File: config.mk
export PLATFORM = asap7
export DESIGN_NAME = uart_xmtr_flat
export DESIGN_NICKNAME = d
export VERILOG_FILES = /design/src/rtl/uart_pkg.sv /design/src/rtl/uart_xmtr_if.sv /design/src/rtl/uart_xmtr_fifo.sv /design/src/rtl/uart_xmtr.sv /design/src/flat_wrapper.sv
export SDC_FILE = /design/constraint.sdc
export NUM_CORES = 1
export LEC_CHECK = 0
export BUFFER_PORTS_ARGS = -buffer_cell BUFx4_ASAP7_75t_R
export CAP_MARGIN = 10
export CORE_MARGIN = 2
export CORE_UTILIZATION = 44
export CORNER = WC
export CTS_BUF_LIST = BUFx16f_ASAP7_75t_R
export CTS_CLUSTER_DIAMETER = 50
export DETAILED_ROUTE_END_ITERATION = 8
export SYNTH_ARGS = -nofsm -noshare
export SYNTH_HDL_FRONTEND = slang
export SYNTH_SLANG_ARGS = --single-unit
export TNS_END_PERCENT = 5
File: constraint.sdc
# times in ps, capacitances in fF
create_clock -name clock -period 802 [get_ports clock]
set_input_delay 160.4 -clock clock [delete_from_list [all_inputs] [get_ports clock]]
set_output_delay 160.4 -clock clock [all_outputs]
set_load 2 [all_outputs]
File: src/rtl/uart_pkg.sv
// Shared types and constants for the UART transmitter: FSM states, data width, line levels.
package uart_pkg;

  localparam int DATA_BITS = 8;

  localparam logic LINE_IDLE  = 1'b1;
  localparam logic LINE_START = 1'b0;
  localparam logic LINE_STOP  = 1'b1;

  typedef enum logic [2:0] {
    ST_IDLE,
    ST_START,
    ST_DATA,
    ST_PARITY,
    ST_STOP
  } uart_state_e;

endpackage

File: src/rtl/uart_xmtr_if.sv
// Byte-enqueue handshake between a producer (master) and the transmitter FIFO (slave).
interface uart_xmtr_if;
  import uart_pkg::*;

  logic [DATA_BITS-1:0] tx_data;
  logic                 tx_valid;
  logic                 tx_ready;

  modport master (output tx_data, output tx_valid, input tx_ready);
  modport slave  (input tx_data, input tx_valid, output tx_ready);
endinterface

File: src/rtl/uart_xmtr_fifo.sv
// Byte FIFO for the transmitter; push is ignored when full, pop is ignored when empty.
module uart_xmtr_fifo #(
  parameter int DEPTH = 16,
  parameter int WIDTH = 8
) (
  input  logic                      clock,
  input  logic                      reset,
  input  logic                      push,
  input  logic [WIDTH-1:0]          wr_data,
  input  logic                      pop,
  output logic [WIDTH-1:0]          rd_data,
  output logic [$clog2(DEPTH):0]    count,
  output logic                      full,
  output logic                      empty
);
  localparam int AW = $clog2(DEPTH);

  logic [WIDTH-1:0] mem_q [DEPTH];
  logic [AW-1:0]    wr_ptr_q, wr_ptr_d;
  logic [AW-1:0]    rd_ptr_q, rd_ptr_d;
  logic [AW:0]      count_q, count_d;
  logic             do_push, do_pop;

  assign full    = (count_q == (AW+1)'(DEPTH));
  assign empty   = (count_q == '0);
  assign do_push = push && !full;
  assign do_pop  = pop && !empty;
  assign count   = count_q;
  assign rd_data = mem_q[rd_ptr_q];

  always_comb begin
    wr_ptr_d = wr_ptr_q;
    rd_ptr_d = rd_ptr_q;
    count_d  = count_q;
    if (do_push) wr_ptr_d = wr_ptr_q + AW'(1);
    if (do_pop)  rd_ptr_d = rd_ptr_q + AW'(1);
    case ({do_push, do_pop})
      2'b10:   count_d = count_q + (AW+1)'(1);
      2'b01:   count_d = count_q - (AW+1)'(1);
      default: count_d = count_q;
    endcase
  end

  always_ff @(posedge clock or posedge reset) begin
    if (reset) begin
      wr_ptr_q <= '0;
      rd_ptr_q <= '0;
      count_q  <= '0;
    end else begin
      wr_ptr_q <= wr_ptr_d;
      rd_ptr_q <= rd_ptr_d;
      count_q  <= count_d;
    end
  end

  // Storage needs no reset: emptiness is defined by count_q alone.
  always_ff @(posedge clock) begin
    if (do_push) mem_q[wr_ptr_q] <= wr_data;
  end

endmodule

File: src/rtl/uart_xmtr.sv
// UART transmitter: byte FIFO feeding a start/data/parity/stop framing FSM.
// state     | meaning
// IDLE      | line high, waiting for a queued byte and uart_txen
// START     | start bit (low) for one bit period
// DATA      | 8 data bits, LSB first
// PARITY    | even-parity bit (only when PARITY_EN = 1)
// STOP      | STOP_BITS stop bits (high); may chain straight into START
module uart_xmtr
  import uart_pkg::*;
#(
  parameter int CLKS_PER_BIT = 3,
  parameter int FIFO_DEPTH   = 16,
  parameter int PARITY_EN    = 0,
  parameter int STOP_BITS    = 1
) (
  input  logic                          clock,
  input  logic                          reset,
  input  logic                          uart_txen,
  uart_xmtr_if.slave                    tx_if,
  output logic                          uart_sout,
  output logic                          busy,
  output logic [$clog2(FIFO_DEPTH):0]   fifo_count
);
  localparam int CW = 16;
  localparam logic [CW-1:0] BIT_LAST  = CW'(CLKS_PER_BIT - 1);
  localparam logic          STOP_LAST = 1'(STOP_BITS - 1);
  localparam logic [2:0]    IDX_LAST  = 3'(DATA_BITS - 1);

  logic [1:0] rst_sync_q, rst_sync_d;
  logic       rst_int;

  uart_state_e          state_q, state_d;
  logic [CW-1:0]        cnt_q, cnt_d;
  logic [2:0]           idx_q, idx_d;
  logic                 stop_idx_q, stop_idx_d;
  logic [DATA_BITS-1:0] shift_q, shift_d;
  logic                 par_q, par_d;
  logic                 sout_q, sout_d;

  logic                 fifo_pop, fifo_full, fifo_empty;
  logic [DATA_BITS-1:0] fifo_rdata;
  logic                 start_ok, tc, do_load;

  // Assertion is immediate; release reaches the core after two clock edges.
  assign rst_sync_d = {rst_sync_q[0], 1'b0};
  assign rst_int    = rst_sync_q[1];

  always_ff @(posedge clock or posedge reset) begin
    if (reset) rst_sync_q <= 2'b11;
    else       rst_sync_q <= rst_sync_d;
  end

  uart_xmtr_fifo #(.DEPTH(FIFO_DEPTH), .WIDTH(DATA_BITS)) u_fifo (
    .clock   (clock),
    .reset   (rst_int),
    .push    (tx_if.tx_valid),
    .wr_data (tx_if.tx_data),
    .pop     (fifo_pop),
    .rd_data (fifo_rdata),
    .count   (fifo_count),
    .full    (fifo_full),
    .empty   (fifo_empty)
  );

  assign tx_if.tx_ready = !fifo_full;
  assign busy           = (state_q != ST_IDLE);
  assign uart_sout      = sout_q;
  assign start_ok       = !fifo_empty && uart_txen;
  assign tc             = (cnt_q == '0);

  always_comb begin
    state_d    = state_q;
    cnt_d      = cnt_q;
    idx_d      = idx_q;
    stop_idx_d = stop_idx_q;
    shift_d    = shift_q;
    par_d      = par_q;
    sout_d     = sout_q;
    fifo_pop   = 1'b0;
    do_load    = 1'b0;

    if (!tc) cnt_d = cnt_q - CW'(1);

    case (state_q)
      ST_IDLE: if (start_ok) do_load = 1'b1;
      ST_START: if (tc) begin
        state_d = ST_DATA;
        sout_d  = shift_q[0];
        shift_d = shift_q >> 1;
        idx_d   = '0;
        cnt_d   = BIT_LAST;
      end
      ST_DATA: if (tc) begin
        cnt_d = BIT_LAST;
        idx_d = idx_q + 3'd1;
        if (idx_q == IDX_LAST) begin
          stop_idx_d = 1'b0;
          if (PARITY_EN != 0) begin
            state_d = ST_PARITY;
            sout_d  = par_q;
          end else begin
            state_d = ST_STOP;
            sout_d  = LINE_STOP;
          end
        end else begin
          sout_d  = shift_q[0];
          shift_d = shift_q >> 1;
        end
      end
      ST_PARITY: if (tc) begin
        state_d    = ST_STOP;
        sout_d     = LINE_STOP;
        cnt_d      = BIT_LAST;
        stop_idx_d = 1'b0;
      end
      ST_STOP: if (tc) begin
        if (stop_idx_q != STOP_LAST) begin
          stop_idx_d = stop_idx_q + 1'b1;
          cnt_d      = BIT_LAST;
        end else if (start_ok) begin
          do_load = 1'b1;
        end else begin
          state_d = ST_IDLE;
          sout_d  = LINE_IDLE;
        end
      end
      default: begin
        state_d = ST_IDLE;
        sout_d  = LINE_IDLE;
      end
    endcase

    // Shared by IDLE->START and the back-to-back STOP->START path.
    if (do_load) begin
      state_d  = ST_START;
      fifo_pop = 1'b1;
      shift_d  = fifo_rdata;
      par_d    = ^fifo_rdata;
      sout_d   = LINE_START;
      cnt_d    = BIT_LAST;
    end
  end

  always_ff @(posedge clock or posedge rst_int) begin
    if (rst_int) begin
      state_q    <= ST_IDLE;
      cnt_q      <= '0;
      idx_q      <= '0;
      stop_idx_q <= 1'b0;
      shift_q    <= '0;
      par_q      <= 1'b0;
      sout_q     <= LINE_IDLE;
    end else begin
      state_q    <= state_d;
      cnt_q      <= cnt_d;
      idx_q      <= idx_d;
      stop_idx_q <= stop_idx_d;
      shift_q    <= shift_d;
      par_q      <= par_d;
      sout_q     <= sout_d;
    end
  end

endmodule
File: src/flat_wrapper.sv
// flat-port wrapper written by rule: the top's interface ports become plain ports
module uart_xmtr_flat import uart_pkg::*;
#(
  parameter int CLKS_PER_BIT = 3,
  parameter int FIFO_DEPTH   = 16,
  parameter int PARITY_EN    = 0,
  parameter int STOP_BITS    = 1
)
  (clock, reset, uart_txen, uart_sout, busy, fifo_count, tx_if_tx_data, tx_if_tx_valid, tx_if_tx_ready);
  uart_xmtr_if tx_if_i ();
  input  logic clock;
  input  logic reset;
  input  logic uart_txen;
  output logic uart_sout;
  output logic busy;
  output logic [$clog2(FIFO_DEPTH):0] fifo_count;
  input wire logic [$bits(tx_if_i.tx_data)-1:0] tx_if_tx_data;
  input wire logic [$bits(tx_if_i.tx_valid)-1:0] tx_if_tx_valid;
  output wire logic [$bits(tx_if_i.tx_ready)-1:0] tx_if_tx_ready;
  assign tx_if_i.tx_data = tx_if_tx_data;
  assign tx_if_i.tx_valid = tx_if_tx_valid;
  assign tx_if_tx_ready = tx_if_i.tx_ready;
  uart_xmtr #(.CLKS_PER_BIT(CLKS_PER_BIT), .FIFO_DEPTH(FIFO_DEPTH), .PARITY_EN(PARITY_EN), .STOP_BITS(STOP_BITS)) u_core (.clock(clock), .reset(reset), .uart_txen(uart_txen), .tx_if(tx_if_i), .uart_sout(uart_sout), .busy(busy), .fifo_count(fifo_count));
endmodule
==> metrics <==
destination of the worst hold path u_core.rst_sync_q[1]; synthesized area per cell 0.129 sq um; utilization after layout 48.5%; share of the yosys chip area belonging to registers 44.2%; grt total ovfl 0; Post-Layout Inst Area 133 sq um; Slowest Stage Delay on Critical Path 107 ps; Pleak 1360 nW; WP data arrival 665 ps; library cell contributing the largest single delay on the critical path DFFASRHQNx1_ASAP7_75t_R; average wire per standard cell 2.10 microns; via count 7977; number of buffers inserted during clock tree synthesis 17; Total Negative Setup Slacks 0 ps; class of the tightest hold or removal check reg2reg; sum of M3 wire segment lengths after detailed routing 1120 microns; cell breakdown of the critical path AND5x1 > AND4x1 > OA21x2 > AND2x2 > FAx1 > INVx1 > AND3x1 > NOR2x1 > XNOR2x2; outcome completed; classification of the worst setup path reg2reg; global-route wire length before repair 3590 microns; total number of cells along the worst setup path 9; post-CTS setup buffers 0; violation count after the first detailed-route iteration 270; Net count, final 982; pin count of the biggest net entering global routing 69; root buffer cell BUFx16f_ASAP7_75t_R; CTS sink cnt 174; count of nets left with antenna violations after detail routing 0; hold-critical path depth 1; starting utilization of the core area 45.1%; required time at the endpoint of the critical path 852 ps; Crit. Startpoint u_core.cnt_q[0]; R2R Path Start u_core.cnt_q[0]; via count of the first global-routing pass 6986; synthesized instance count 957; max capacitance violation total 0; share of final-layout standard cells stronger than drive strength 1 24.0%; setup repair after global routing missed its margin false; Final Setup Violations 0; Yosys warnings 1; diode insertion count for antenna repair 0; cell area after synthesis 124 sq um; Worst R2R Setup Slack 187 ps; Slew Viols, Final 0; crit start category register; final critical delay including setup and external delays 615 ps; CTS HTree Levels 4; Max Fclk 1.63 GHz; clock-pin slew reported for the worst setup and hold paths after clock tree synthesis 20 ps; IO Pins 20; routability congestion estimate 0.546; source-to-sink clock delay at the later pin of the worst-skew pair 86 ps; post-synthesis cell type count 33; largest fanout on the critical path 11; aggregate global-route resource usage 6.48%; element type at the critical path end register; Placed Instance Area 126 sq um; origin of the worst min-delay path u_core.rst_sync_q[0]; worst-case vdd ir drop 4.62 mV; worst r2r path cells 9; cts repair resizes 0; ratio of routed vias to standard cells 7.23; CTS tree done; cell class contributing the biggest share of worst-path delay simple AND/OR/NAND/NOR gates; residual DRC count 0; # rows 61; area growth from synthesis to layout 7.53%; Die Ht 20.8 microns; M4 Routed Length 140 microns; estimated wirelength of the detail-placed design 1500 microns; die span in x 20.8 microns; ratio of total power to cell area 8500 nW/um^2; total routed wirelength 2320 microns; first-pass iteration count of the detailed router 4; sum of buffers and inverters on the critical path 1; routed length on M2 1020 microns; max-slew headroom at the worst pin 21.7%; Reg2Reg Capture Point u_core.u_fifo.count[2]; final worst-path cycle share 76.7%; Seq cells post-synth 174; hold violation count in the final report 0; hold buffer count at CTS 0; Port-buffer cells 19; die area 432 sq um; buffer depth of the longest clock path 2; Worst Max-Slew Pin Slew 251 ps; worst clock skew 9.62 ps; Std-Cell Core Area 275 sq um
registers in the layout (all words and copies together) (netlist names):
name                    cells
u_core.u_fifo.mem_q       128
u_core.shift_q              8
u_core.cnt_q               16
u_core.u_fifo.wr_ptr_q      4
u_core.uart_sout            1
u_core.rst_sync_q           2
u_core.idx_q                3
u_core.u_fifo.rd_ptr_q      4
u_core.u_fifo.count         5
u_core.state_q              3
worst max-delay path by stage:
| stage | slack [ps] | to |
|---|---|---|
| final | 187 | u_core.u_fifo.count[2] |
| after global routing | 152 | u_core.shift_q[1] |
| after CTS | 187 | u_core.u_fifo.count[2] |
| after detailed placement | 172 | u_core.shift_q[4] |
| after global placement | 180 | u_core.shift_q[2] |
| after floorplan | 244 | u_core.u_fifo.count[2] |
stage by stage:
step	instances	worst slack [ps]	total power, mW	hold WS [ps]
after floorplan	1002	244	0.875	67.2
after global placement	1072	180	0.916	68.1
after detailed placement	1072	172	0.916	68.3
after CTS	1104	187	1.14	67.8
after global routing	1104	152	1.17	69.0
final	1104	187	1.13	67.3
power breakdown:
| part | total (mW) | internal (mW) | leakage, nW | switching (mW) |
|---|---|---|---|---|
| Clock | 0.220 | 0.132 | 151 | 0.0874 |
| Sequential | 0.460 | 0.379 | 517 | 0.0810 |
| Combinational | 0.452 | 0.260 | 696 | 0.191 |
| Total | 1.13 | 0.771 | 1360 | 0.360 |
logic make-up after synthesis:
family / synth area share [%]
xor gates and xnor gates: 2.59
buffers and inverters: 7.98
other: 0.0706
and+or+nand+nor: 24.8
adders and majority gates: 0.271
AOI/OAI and AO/OA: 20.1
DFF: 44.2
routing by layer:
layer,track usage (%),vias to the layer above,part of all wire [%]
M1,-,3143,-
M2,15.9,4515,44
M3,12.7,282,48
M4,1.40,37,6.0
M5,1.51,0,1.7
M6,0,0,0
M7,0,-,0
cell usage in the layout (no fill, tap or decap), types with 2 or more instances in the layout:
master,netlist,routed
DFFHQNx1_ASAP7_75t_R,128,128
NAND2x1_ASAP7_75t_R,124,124
AO21x1_ASAP7_75t_R,101,101
INVx1_ASAP7_75t_R,92,93
NOR2x1_ASAP7_75t_R,91,91
OA211x2_ASAP7_75t_R,72,72
OA21x2_ASAP7_75t_R,57,57
OR3x1_ASAP7_75t_R,47,47
DFFASRHQNx1_ASAP7_75t_R,46,46
TIEHIx1_ASAP7_75t_R,1,46
AND3x1_ASAP7_75t_R,31,31
AND2x2_ASAP7_75t_R,25,25
XNOR2x2_ASAP7_75t_R,20,20
BUFx16f_ASAP7_75t_R,0,19
BUFx4_ASAP7_75t_R,0,19
AND4x1_ASAP7_75t_R,13,13
INVx3_ASAP7_75t_R,0,6
OAI21x1_ASAP7_75t_R,4,4
BUFx2_ASAP7_75t_R,74,4
AND5x1_ASAP7_75t_R,3,3
OR2x2_ASAP7_75t_R,3,3
OR5x1_ASAP7_75t_R,3,3
OR4x1_ASAP7_75t_R,3,3
AOI21x1_ASAP7_75t_R,3,3
INVx6_ASAP7_75t_R,0,3
AOI211x1_ASAP7_75t_R,2,2
AO32x1_ASAP7_75t_R,2,2
INVx2_ASAP7_75t_R,0,2
BUFx3_ASAP7_75t_R,2,2
worst reg2reg max path: cells and delay by family (launching register included):
kind	cells	stage delay (ps)
simple gates	5	289
flops	1	107
compound gates	1	78
xor+xnor	1	44
fa+ha+maj	1	39
buf+inv	1	28
area by class of cell:
cell class | instances | area (sq um)
fill | 1422 | 142
clock buffer | 19 | 6.09
sequential | 174 | 54.8
clock inverter | 13 | 1.05
tie | 47 | 2.06
inverter | 92 | 4.02
timing repair buffer | 26 | 2.52
multi-input combinational | 611 | 59.1
tap | 122 | 3.56
cells in the mapped netlist:
| library cell | number | area share [%] |
|---|---|---|
| AND4x1_ASAP7_75t_R | 13 | 1.1 |
| AND4x2_ASAP7_75t_R | 1 | 0.094 |
| XNOR2x2_ASAP7_75t_R | 20 | 2.6 |
| NOR2x1_ASAP7_75t_R | 91 | 6.4 |
| NAND2x1_ASAP7_75t_R | 124 | 8.8 |
| TIELOx1_ASAP7_75t_R | 1 | 0.035 |
| OR4x1_ASAP7_75t_R | 3 | 0.25 |
| DFFASRHQNx1_ASAP7_75t_R | 46 | 14 |
| AO221x1_ASAP7_75t_R | 1 | 0.12 |
| AO22x1_ASAP7_75t_R | 1 | 0.11 |
| TIEHIx1_ASAP7_75t_R | 1 | 0.035 |
| OR5x1_ASAP7_75t_R | 3 | 0.28 |
| AND2x2_ASAP7_75t_R | 25 | 1.8 |
| AOI21x1_ASAP7_75t_R | 3 | 0.28 |
| OR3x1_ASAP7_75t_R | 47 | 3.3 |
| OA211x2_ASAP7_75t_R | 72 | 6.8 |
| AND5x1_ASAP7_75t_R | 3 | 0.28 |
| NAND3x1_ASAP7_75t_R | 1 | 0.13 |
| MAJx2_ASAP7_75t_R | 1 | 0.11 |
| FAx1_ASAP7_75t_R | 1 | 0.16 |
| OR2x2_ASAP7_75t_R | 3 | 0.21 |
| AND3x1_ASAP7_75t_R | 31 | 2.2 |
| BUFx2_ASAP7_75t_R | 74 | 4.4 |
| AOI211x1_ASAP7_75t_R | 2 | 0.28 |
| AOI22x1_ASAP7_75t_R | 1 | 0.12 |
| BUFx3_ASAP7_75t_R | 2 | 0.14 |
| OA21x2_ASAP7_75t_R | 57 | 4.7 |
| AO21x1_ASAP7_75t_R | 101 | 7.1 |
| DFFHQNx1_ASAP7_75t_R | 128 | 30 |
| INVx1_ASAP7_75t_R | 92 | 3.2 |
| AO32x1_ASAP7_75t_R | 2 | 0.19 |
| OAI21x1_ASAP7_75t_R | 4 | 0.38 |
| BUFx6f_ASAP7_75t_R | 2 | 0.24 |
Note: power is estimated with default switching activity, not from simulation.
